**config.mk**
```make
export PLATFORM = asap7
export DESIGN_NAME = branch_pc_unit
export DESIGN_NICKNAME = d
export VERILOG_FILES = /design/src/rtl/branch_pc_unit.sv
export SDC_FILE = /design/constraint.sdc
export NUM_CORES = 1
export LEC_CHECK = 0
export ABC_AREA = 1
export BUFFER_PORTS_ARGS = -buffer_cell BUFx2_ASAP7_75t_R
export CORE_MARGIN = 1.5
export CORE_UTILIZATION = 40
export CORNER = WC
export CTS_BUF_LIST = BUFx4_ASAP7_75t_R BUFx8_ASAP7_75t_R
export CTS_CLUSTER_DIAMETER = 10
export CTS_CLUSTER_SIZE = 10
export DETAILED_ROUTE_END_ITERATION = 6
export SETUP_SLACK_MARGIN = 2.0
export SYNTH_ARGS = -nofsm -noshare
export SYNTH_HDL_FRONTEND = slang
export SYNTH_SLANG_ARGS = --single-unit
```
**constraint.sdc**
```tcl
# times in ps, capacitances in fF
create_clock -name i_clk -period 655 [get_ports i_clk]
set_input_delay 131 -clock i_clk [delete_from_list [all_inputs] [get_ports i_clk]]
set_output_delay 131 -clock i_clk [all_outputs]
set_load 0.5 [all_outputs]
```
**src/rtl/branch_pc_unit.sv**
```systemverilog
// Branch resolution and program counter: decodes B-type/JAL/JALR outcomes, owns the PC, traps misaligned targets.
// Latency: next PC on o_pc one cycle after the decision; a misaligned transfer reaches TRAP_VEC two cycles after it.
// Backpressure: i_stall freezes PC, counters and FSM in RUN; a pending trap completes regardless of i_stall.
module branch_pc_unit #(
  parameter logic [31:0] RESET_PC = 32'h0000_0000,
  parameter logic [31:0] TRAP_VEC = 32'h0000_0010,
  parameter int          CNT_W    = 16
) (
  input  logic             i_clk,
  input  logic             i_reset,
  input  logic             i_stall,
  input  logic             i_insn_vld,
  input  logic             i_is_branch,
  input  logic             i_is_jal,
  input  logic             i_is_jalr,
  input  logic [2:0]       i_funct3,
  input  logic             i_br_equal,
  input  logic             i_br_less,
  input  logic [31:0]      i_imm,
  input  logic [31:0]      i_rs1_data,
  output logic             o_br_un,
  output logic [31:0]      o_pc,
  output logic [31:0]      o_pc_four,
  output logic             o_taken,
  output logic             o_illegal,
  output logic             o_misalign,
  output logic [CNT_W-1:0] o_br_cnt,
  output logic [CNT_W-1:0] o_taken_cnt
);

  typedef enum logic {
    RUN  = 1'b0,
    TRAP = 1'b1
  } state_t;

  state_t      state;
  state_t      state_nxt;
  logic [31:0] pc_q;
  logic [31:0] pc_nxt;
  logic [CNT_W-1:0] br_cnt_q;
  logic [CNT_W-1:0] taken_cnt_q;

  logic        sel_jalr;
  logic        sel_jal;
  logic        sel_br;
  logic        funct3_bad;
  logic        cond_met;
  logic        active;
  logic        taken;
  logic        illegal;
  logic [31:0] target;
  logic        misaligned;
  logic        advance;
  logic        count_br;

  assign o_pc        = pc_q;
  assign o_pc_four   = pc_q + 32'd4;
  assign o_br_un     = (i_funct3 == 3'b110) || (i_funct3 == 3'b111);
  assign o_misalign  = (state == TRAP);
  assign o_br_cnt    = br_cnt_q;
  assign o_taken_cnt = taken_cnt_q;
  assign o_taken     = taken;
  assign o_illegal   = illegal;

  // Instruction-type priority (jalr > jal > branch) and the per-funct3 branch condition.
  always_comb begin
    sel_jalr   = i_is_jalr;
    sel_jal    = !i_is_jalr && i_is_jal;
    sel_br     = !i_is_jalr && !i_is_jal && i_is_branch;
    funct3_bad = (i_funct3 == 3'b010) || (i_funct3 == 3'b011);
    cond_met   = 1'b0;
    case (i_funct3)
      3'b000:  cond_met = i_br_equal;
      3'b001:  cond_met = !i_br_equal;
      3'b100:  cond_met = i_br_less;
      3'b101:  cond_met = !i_br_less;
      3'b110:  cond_met = i_br_less;
      3'b111:  cond_met = !i_br_less;
      default: cond_met = 1'b0;
    endcase
  end

  // Outcome, target and alignment check; only a taken transfer can be misaligned.
  always_comb begin
    active     = i_insn_vld && (state == RUN);
    taken      = active && (sel_jalr || sel_jal || (sel_br && cond_met));
    illegal    = active && sel_br && funct3_bad;
    if (sel_jalr) begin
      target = (i_rs1_data + i_imm) & ~32'h1;
    end else begin
      target = pc_q + i_imm;
    end
    misaligned = taken && (target[1:0] != 2'b00);
    advance    = (state == RUN) && !i_stall;
    count_br   = advance && i_insn_vld && sel_br && !funct3_bad;
  end

  // FSM next state and next PC: a misaligned jump parks in TRAP for one cycle, then vectors.
  always_comb begin
    state_nxt = state;
    pc_nxt    = pc_q;
    case (state)
      RUN: begin
        if (!i_stall) begin
          if (misaligned) begin
            state_nxt = TRAP;
          end else if (taken) begin
            pc_nxt = target;
          end else begin
            pc_nxt = pc_q + 32'd4;
          end
        end
      end
      TRAP: begin
        state_nxt = RUN;
        pc_nxt    = TRAP_VEC;
      end
      default: begin
        state_nxt = RUN;
        pc_nxt    = pc_q;
      end
    endcase
  end

  // State and PC registers; reset wins over everything, including a pending trap.
  always_ff @(posedge i_clk) begin
    if (i_reset) begin
      state <= RUN;
      pc_q  <= RESET_PC;
    end else begin
      state <= state_nxt;
      pc_q  <= pc_nxt;
    end
  end

  // Saturating debug counters of legal resolved branches and of those taken.
  always_ff @(posedge i_clk) begin
    if (i_reset) begin
      br_cnt_q    <= '0;
      taken_cnt_q <= '0;
    end else if (count_br) begin
      if (!(&br_cnt_q)) begin
        br_cnt_q <= br_cnt_q + 1'b1;
      end
      if (taken && !(&taken_cnt_q)) begin
        taken_cnt_q <= taken_cnt_q + 1'b1;
      end
    end
  end

endmodule

```
==> run_results.csv, run 1 <==
group,metric,value,unit
clock_tree,holdBufCountCts,0,
worst_setup_path,cp_slowest_cell,"DFFHQNx1",
die,start_util,40.4,%
power_and_ir_drop,irDropWorstVdd,0.879,mV
worst_setup_path,ff2ff_path_depth,12,
placement,place.gp.congestion,0.595,
clock_tree,clock-sinks,65,
detailed_routing,ant_nets,0,
logic_synthesis,syn_area,158,µm²
clock_tree,cts_tree,"built",
detailed_routing,post_drt_wl_per_cell,2.39,µm
sta,relSlewSlack,23.5,%
logic_synthesis,synthArstFlopShare,0,%
worst_setup_path,cp_max_fo,7,
sta,worst_pin_slew,245,ps
worst_hold_path,min_from,"o_taken_cnt[3]",
logic_synthesis,synth_cell_type_count,44,
placement,dp_hpwl,3.71,mm
worst_setup_path,reg2reg_to,"o_pc[15]",
detailed_routing,drc,0,
die,die_area,523,µm²
detailed_routing,drt_iter0_drc,152,
placement,pre_cts_slack,20.1,ps
logic_synthesis,yosysSeqAreaShare,12.0,%
logic_synthesis,synth_seq_cells,65,
clock_tree,root_buffer,"BUFx4",
sta,clock.fmax,1530,MHz
grt,grt_overflow,0,
clock_tree,cts.clk_slew.worst_paths,38,ps
die,core-area,391,µm²
layout,layout.nets,1764,
die,fp.dieW,22.9,µm
die,die_h,22.9,µm
logic_synthesis,synth_top_area_share,14.2,%
grt,track_usage,9.90,%
worst_setup_path,crit_required,524,ps
sta,drv_slew,0,
sta,clock_skew,10.0,ps
layout,seq_area,19.0,µm²
worst_setup_path,cpPeakStageDelay,96,ps
outcome,violations,"setup timing",
logic_synthesis,synthFlopType,"DFFHQNx1",
worst_hold_path,min_path_type,"register to register",
grt,grt_pass1_vias,11900,
power_and_ir_drop,total_leakage_power,2080,nW
logic_synthesis,syn_nets,1586,
worst_setup_path,cp.arrival,524,ps
worst_setup_path,critPathKind,"register to output port",
clock_tree,numCtsBuffers,9,
sta,rsz0062_at_grt,"true",
job,max_cap_viol_count,0,
outcome,outcome,"finished with violations",
worst_setup_path,cp-end-kind,"output port",
logic_synthesis,synth_warnings,1,
sta,fin_crit,655,ps
sta,finalHoldViolCount,0,
logic_synthesis,netlist_top_cells_count,"257 x NAND2x1, 215 x INVx1, 177 x NOR2x1, 168 x AOI21x1, 155 x OAI21x1",
sta,fin_ws,-0.0596,ps
sta,setup-violations-final,1,
worst_setup_path,crit_path_start_kind,"register",
logic_synthesis,avgSynthCellArea,0.105,µm²
logic_synthesis,syn_inst,1508,
grt,grt_max_degree,40,
layout,drive_above_1_share,30.0,%
sta,period_share,100,%
clock_tree,worstSkewPairLatency,99,ps
logic_synthesis,synth_top_area_cell,"NAND2x1",
die,num_rows,73,
clock_tree,clockBufferDepth,2,
worst_setup_path,timing.rr.start,"o_pc[0]",
placement,post_dp_cell_area,172,µm²
worst_setup_path,r2r_setup_slack,55,ps
worst_setup_path,cp_cell_sequence,"INVx2 -> AND3x1 -> NAND3x2 -> NOR2x2 -> AND3x4 -> NAND2x2 -> XOR2x2 -> BUFx3",
clock_tree,cts_max_level,3,
layout,n_antenna_cell,0,
detailed_routing,wl,4.38,mm
placement,io_buffers,175,
worst_setup_path,critPathBufInv,2,
worst_hold_path,holdPathStages,1,
grt,grt_pass1_wl,6.56,mm
detailed_routing,drtPass1Iterations,4,
layout,area_delta_synth_final,11.6,%
worst_hold_path,hold_end,"o_taken_cnt[3]",
layout,multi_input_area,124,µm²
logic_synthesis,ys_top_cells_by_area,"NAND2x1 14%, AOI21x1 12%, DFFHQNx1 12%, OAI21x1 11%, NOR2x1 9.8%",
layout,fillers,2200,
power_and_ir_drop,cellPowerDensity,2300,nW/µm²
detailed_routing,via_per_inst,7.10,
power_and_ir_drop,p_total,0.405,mW
layout,fin_area,176,µm²
detailed_routing,num_vias,13000,
worst_setup_path,crit_family,"simple AND/OR/NAND/NOR gates",
die,io_pins,176,
logic_synthesis,yosysMostFrequentCell,"NAND2x1",
## layer usage
metal	vias to the layer above	routed length, µm	track usage, %
M4	127	428	2.96
M6	0	0	0
M3	640	2100	19.8
M7	-	0	0
M1	5141	-	-
M5	2	160	2.54
M2	7124	1690	22.7
## cells in the final DEF, fill, tap and decap left out, types with 51 or more instances in the layout
| cell | netlist | final |
|---|---|---|
| AO21x1 | 61 | 61 |
| AOI21x1 | 168 | 168 |
| BUFx2 | 26 | 207 |
| DFFHQNx1 | 65 | 65 |
| INVx1 | 215 | 213 |
| NAND2x1 | 257 | 253 |
| NOR2x1 | 177 | 177 |
| OA21x2 | 51 | 51 |
| OAI21x1 | 155 | 155 |
| XOR2x2 | 89 | 89 |
## cell families after synthesis
| family | share of synthesized area (%) |
|---|---|
| AO/OA/AOI/OAI | 31.6 |
| XOR/XNOR | 11.7 |
| AND/OR/NAND/NOR | 33.9 |
| flip-flops | 12.0 |
| buffers and inverters | 10.3 |
| adder cells (fa/ha/maj) | 0.508 |
## layout make-up
| cell class | instances | area share, % |
|---|---|---|
| Multi-Input combinational cell | 1145 | 70.0 |
| Sequential cell | 65 | 10.7 |
| Timing Repair Buffer | 226 | 9.68 |
| Inverter | 239 | 6.20 |
| Tap cell | 146 | 2.41 |
| Clock buffer | 10 | 0.620 |
| Clock inverter | 6 | 0.289 |
## power breakdown
part | switching [mW] | internal [mW] | leakage (nW)
Combinational | 0.139 | 0.0934 | 1890
Sequential | 0.00514 | 0.0981 | 168
Clock | 0.0412 | 0.0269 | 26.3
## state kept, by name, summed over array words and instances (netlist names)
name         flops
o_pc            32
o_br_cnt        16
o_taken_cnt     16
o_misalign       1
## worst max-delay path by stage
stage	start	to	slack, ps	cells after the start
CTS	o_pc[3]	o_pc_four[27]	-24	9
floorplan	i_imm[0]	o_pc[15]	109	11
global route	o_pc[3]	o_pc_four[25]	-28	11
detailed placement	i_imm[0]	o_pc[30]	20	12
finish	o_pc[14]	o_pc_four[30]	-0.06	8
global placement	i_imm[0]	o_pc[27]	26	12
## repair_timing
item | 4_1_cts | 5_1_grt
pin swaps | 10 | 14
endpoints found under the hold margin | 0 | 0
resized for setup | 16 | 6
endpoints found under the setup margin | 11 | 13
setup buffers | 18 | 11
## per-stage QoR
step / util, % / TNS [ps] / hold slack [ps] / instances
2_1_floorplan: - / 0 / 75.6 / 1508
3_3_place_gp: 43.9 / 0 / 77.8 / 1792
3_5_place_dp: 43.9 / 0 / 79.0 / 1792
4_1_cts: 44.9 / -84.3 / 79.1 / 1826
5_1_grt: 45.1 / -221 / 76.5 / 1837
6_report: 45.1 / -0.0596 / 79.3 / 1837
Note: power is estimated with default switching activity, not from simulation.
==> run 2, diff against run 1 <==
CORE_UTILIZATION = 41   (was 40)
REMOVE_ABC_BUFFERS = 1   (was not set)
clock period = 540 ps   (was 655 ps; I/O delays follow)
==> run 2 against run 1 <==
Against the previous run:
- the run still ends with setup timing unresolved
- sequential power up 21%
- via count grew 5.3%
- flip-flop and latch count unchanged
- clock power grew 12%
- cell count increased by 9.2%
- count of clock-buffer cells in the layout is the same
- global-route usage grew 0.48 points
- wire length increased by 2.0%
- critical endpoint is now o_pc_four[31]
- largest power group unchanged
==> run_results.csv, run 2 (synthesis results as in run 1) <==
group,metric,value,unit
worst_setup_path,cpPeakStageDelay,97,ps
power_and_ir_drop,combPwrFrac,61.0,%
clock_tree,cts_max_level,3,
power_and_ir_drop,irDropWorstVdd,0.982,mV
die,fp.dieW,22.6,µm
grt,grt_max_degree,40,
power_and_ir_drop,switchingPower,0.228,mW
worst_setup_path,cp_slowest_cell,"DFFHQNx1",
worst_setup_path,crit_path_start_kind,"register",
sta,finalHoldViolCount,0,
clock_tree,cts_tree,"built",
power_and_ir_drop,p_clk_share,14.8,%
placement,io_buffers,175,
layout,final_common_cell,"BUFx2",
clock_tree,clock-sinks,65,
clock_tree,numCtsBuffers,9,
worst_hold_path,min_from,"i_stall",
die,die_area,512,µm²
detailed_routing,drc,0,
outcome,violations,"setup timing",
detailed_routing,drtPass1Iterations,3,
worst_hold_path,hold_end,"o_misalign",
layout,n_antenna_cell,0,
grt,track_usage,10.4,%
worst_setup_path,cp-end-kind,"output port",
placement,place.gp.congestion,0.590,
grt,grt_pass1_wl,6.70,mm
grt,grt_pass1_vias,12800,
sta,setup-violations-final,35,
clock_tree,clockBufferDepth,2,
clock_tree,holdBufCountCts,0,
die,start_util,41.5,%
worst_setup_path,r2r_setup_slack,-6,ps
placement,dp_hpwl,3.81,mm
detailed_routing,via_per_inst,6.84,
power_and_ir_drop,swShare,44.1,%
worst_setup_path,critPathBufInv,3,
layout,drive_above_1_share,36.8,%
power_and_ir_drop,p_int,0.287,mW
power_and_ir_drop,p_seq_share,24.2,%
power_and_ir_drop,cellPowerDensity,2700,nW/µm²
detailed_routing,num_vias,13700,
outcome,outcome,"finished with violations",
sta,fin_ws,-83.0,ps
worst_setup_path,crit_required,432,ps
worst_setup_path,cp.arrival,515,ps
worst_setup_path,cp_cell_sequence,"NOR2x2 -> NAND2x2 -> NOR3x2 -> BUFx6f -> AND3x4 -> NAND3x2 -> NOR2x1 -> XOR2x2 -> INVx2 -> BUFx3",
detailed_routing,drt_iter0_drc,144,
layout,layout.nets,1936,
clock_tree,worstSkewPairLatency,99,ps
worst_hold_path,min_path_type,"input port to register",
power_and_ir_drop,p_total,0.517,mW
sta,period_share,115,%
layout,largest_reg_flops,32,
sta,drv_slew,0,
worst_setup_path,startpoint,"o_pc[3]",
layout,fillers,2227,
layout,area_delta_synth_final,21.0,%
detailed_routing,post_drt_wl_per_cell,2.23,µm
clock_tree,root_buffer,"BUFx4",
layout,layout_common_cells,"338 x BUFx2, 253 x NAND2x1, 210 x INVx1, 175 x NOR2x1, 168 x AOI21x1",
power_and_ir_drop,total_leakage_power,2400,nW
worst_setup_path,critPathKind,"register to output port",
die,core-area,381,µm²
die,die_h,22.6,µm
placement,pre_cts_slack,-24.8,ps
die,num_rows,72,
detailed_routing,ant_nets,0,
worst_setup_path,cp_max_fo,3,
clock_tree,cts.clk_slew.worst_paths,36,ps
worst_setup_path,crit_family,"simple AND/OR/NAND/NOR gates",
job,max_cap_viol_count,0,
detailed_routing,wl,4.47,mm
die,io_pins,176,
worst_setup_path,ff2ff_path_depth,13,
worst_setup_path,reg2reg_to,"o_pc[21]",
sta,worst_pin_slew,213,ps
sta,clock.fmax,1610,MHz
worst_setup_path,timing.rr.start,"o_pc[0]",
grt,grt_overflow,0,
worst_hold_path,holdPathStages,3,
sta,fin_crit,623,ps
sta,rsz0062_at_grt,"true",
sta,clock_skew,9.75,ps
sta,relSlewSlack,33.5,%
run 2: worst max-delay path by stage:
stage                         end  slack, ps  cells past startpoint
finish              o_pc_four[31]        -83                     10
floorplan                 o_pc[4]       -317                      6
global placement         o_pc[20]        -20                     14
detailed placement       o_pc[20]        -25                     14
global route        o_pc_four[27]       -107                      9
CTS                 o_pc_four[30]        -95                      8
run 2: timing repair:
item / 4_1_cts / 5_1_grt
gates resized for setup: 27 / 51
cloned: 1 / 3
endpoints found under the setup margin: 23 / 53
setup buffers: 14 / 26
pin swaps: 14 / 31
run 2: worst min-delay path, delay by kind of cell:
kind,cells,cell delay (ps)
AND/OR/NAND/NOR,1,28
buffers and inverters,2,40
run 2: routing by layer:
layer | vias to the layer above | global-route usage [%] | wire length (µm)
M1 | 5483 | - | -
M2 | 7405 | 22.9 | 1650
M3 | 690 | 22.1 | 2250
M4 | 144 | 2.36 | 399
M5 | 2 | 2.72 | 165
M6 | 0 | 0 | 0
M7 | - | 0 | 0
run 2: power groups by stage:
stage	Sequential, mW	Combinational (mW)	Clock (mW)
2_1_floorplan	0.131	0.216	0
3_3_place_gp	0.130	0.301	0
3_5_place_dp	0.130	0.303	0
4_1_cts	0.125	0.307	0.0786
5_1_grt	0.125	0.329	0.0824
6_report	0.125	0.315	0.0766
run 2: per-stage QoR:
stage               area [µm²]  setup TNS [ps]  utilization, %  instances  hold slack (ps)
floorplan                  153          -12966               -       1449             75.5
global placement           184            -452            48.2       1947             78.1
detailed placement         184            -567            48.2       1947             81.8
CTS                        187           -1439            49.1       1977             54.3
global route               191           -2528            50.2       2006             50.6
finish                     191           -1441            50.2       2006             58.9
run 2: final cells by class:
type                            instances  area [µm²]  share of cell area (%)
Clock buffer                           10        1.09                   0.572
Clock inverter                          5       0.379                   0.198
Inverter                              239        11.0                    5.76
Multi-Input combinational cell       1145         124                    64.8
Sequential cell                        65        19.0                    9.91
Tap cell                              144        4.20                    2.20
Timing Repair Buffer                  398        31.8                    16.6
==> run 3, diff against run 2 <==
CORE_MARGIN = 1   (was 1.5)
==> run 3 against run 2 <==
Against the previous run:
- the flow still finishes with violations (setup timing)
- sequential share of layout area hardly changed
- design area is 0.47% lower
- worst hold slack better by 0.39 ps
- count of clock-buffer cells in the layout stayed put
- critical path type unchanged
- critical endpoint unchanged
- largest power group unchanged
==> run_results.csv, run 3 (synthesis results as in run 1) <==
group,metric,value,unit
outcome,outcome,"finished with violations",
outcome,violations,"setup timing",
worst_setup_path,critPathKind,"register to output port",
grt,track_usage,11.2,%
power_and_ir_drop,p_total,0.518,mW
clock_tree,root_buffer,"BUFx4",
worst_setup_path,crit_required,432,ps
grt,grt_pass1_vias,12900,
worst_setup_path,cp_max_fo,3,
sta,rsz0062_at_grt,"true",
detailed_routing,ant_nets,0,
worst_setup_path,cpPeakStageDelay,97,ps
layout,layout_common_cells,"353 x BUFx2, 249 x NAND2x1, 210 x INVx1, 175 x NOR2x1, 168 x AOI21x1",
power_and_ir_drop,irDropWorstVdd,1.05,mV
detailed_routing,drtPass1Iterations,3,
layout,n_antenna_cell,0,
worst_setup_path,cp-end-kind,"output port",
worst_setup_path,cp.arrival,520,ps
clock_tree,worstSkewPairLatency,97,ps
layout,area_delta_synth_final,20.5,%
power_and_ir_drop,cellPowerDensity,2720,nW/µm²
die,die_area,468,µm²
detailed_routing,drc,0,
detailed_routing,drt_iter0_drc,124,
detailed_routing,via_per_inst,6.80,
placement,pre_cts_slack,-26.1,ps
die,start_util,41.5,%
layout,largest_reg_flops,32,
clock_tree,clock-sinks,65,
detailed_routing,wl,4.35,mm
detailed_routing,post_drt_wl_per_cell,2.17,µm
die,core-area,381,µm²
power_and_ir_drop,total_leakage_power,2360,nW
worst_setup_path,crit_path_start_kind,"register",
sta,fin_ws,-87.8,ps
clock_tree,holdBufCountCts,0,
clock_tree,cts_max_level,3,
clock_tree,clockBufferDepth,2,
sta,drv_slew,0,
layout,fin_area,190,µm²
die,fp.dieW,21.6,µm
sta,hold_ws,59.3,ps
worst_setup_path,path_common_cell,"BUFx3",
clock_tree,numCtsBuffers,9,
worst_setup_path,cp_cell_sequence,"NOR2x2 -> NAND2x2 -> NOR3x2 -> BUFx3 -> AND3x4 -> NAND3x2 -> NOR2x1 -> XOR2x2 -> INVx1 -> BUFx3",
clock_tree,cts.clk_slew.worst_paths,39,ps
worst_hold_path,min_path_type,"input port to register",
grt,grt_max_degree,38,
grt,grt_pass1_wl,6.54,mm
layout,final_common_cell,"BUFx2",
sta,setup-violations-final,24,
detailed_routing,num_vias,13700,
placement,place.gp.congestion,0.597,
placement,post_dp_cell_area,184,µm²
die,die_h,21.6,µm
layout,finish.utilization,49.9,%
clock_tree,cts_tree,"built",
sta,finalHoldViolCount,0,
job,max_cap_viol_count,0,
die,io_pins,176,
sta,clock_skew,8.54,ps
layout,layout.nets,1938,
placement,dp_hpwl,3.71,mm
sta,fin_crit,628,ps
layout,drive_above_1_share,37.1,%
sta,clock.fmax,1590,MHz
sta,relSlewSlack,35.7,%
worst_setup_path,cp_slowest_cell,"DFFHQNx1",
placement,io_buffers,175,
sta,worst_pin_slew,206,ps
sta,period_share,116,%
grt,grt_overflow,0,
die,num_rows,72,
==> run 3: cell types whose count changed in the layout (fill, tap and decap cells not counted), moves of 2 or more <==
cell / before / now
NAND2x1: 253 / 249
AND3x2: 2 / 4
NAND2x2: 10 / 14
BUFx6f: 22 / 14
BUFx12f: 3 / 0
BUFx2: 338 / 353
==> run 3: power by group <==
group          internal, mW  switching (mW)
clock network        0.0327          0.0486
registers             0.119         0.00589
logic                 0.133           0.176
total                 0.285           0.230
==> run 3: area by class of cell <==
| class | count | area [µm²] |
|---|---|---|
| Inverter | 239 | 11.0 |
| Timing Repair Buffer | 400 | 30.7 |
| Clock inverter | 6 | 0.510 |
| Sequential cell | 65 | 19.0 |
| Clock buffer | 10 | 1.09 |
| Tap cell | 144 | 4.20 |
| Multi-Input combinational cell | 1145 | 124 |
| Fill cell | 2214 | 191 |
==> run 3: layer usage <==
metal | wire [µm] | global-route usage [%] | part of all wire, %
M7 | 0 | 0 | 0
M6 | 0 | 0 | 0
M5 | 130 | 2.53 | 3.0
M4 | 357 | 1.87 | 8.2
M3 | 2220 | 24.1 | 51
M2 | 1640 | 25.3 | 38
==> run 3: worst paths after layout <==
path	startpoint	cells past startpoint	end	slack, ps
setup / recovery	o_pc[2]	10	o_pc_four[31]	-88
hold / removal	i_stall	3	o_misalign	59
setup reg to reg	o_pc[3]	14	o_pc[19]	10
hold reg to reg	o_taken_cnt[3]	1	o_taken_cnt[3]	79
==> run 3: worst max-delay path, delay by kind of cell, from the launching register on <==
family | cells | cell delay, ps
buffers and inverters | 3 | 80
and+or+nand+nor | 6 | 189
xor gates and xnor gates | 1 | 54
DFF | 1 | 97
==> run 3: metrics by stage <==
stage               std cells  setup TNS (ps)
global placement         1952            -454
finish                   2009           -1343
global route             2009           -1940
CTS                      1989           -1375
detailed placement       1952            -637
floorplan                1449          -12966
==> run 3: timing repair <==
item,CTS,global route
setup buffers,21,21
endpoints found under the hold margin,0,0
cloned,0,1
endpoints found under the setup margin,26,53
pin swaps,16,35
resized for setup,28,30
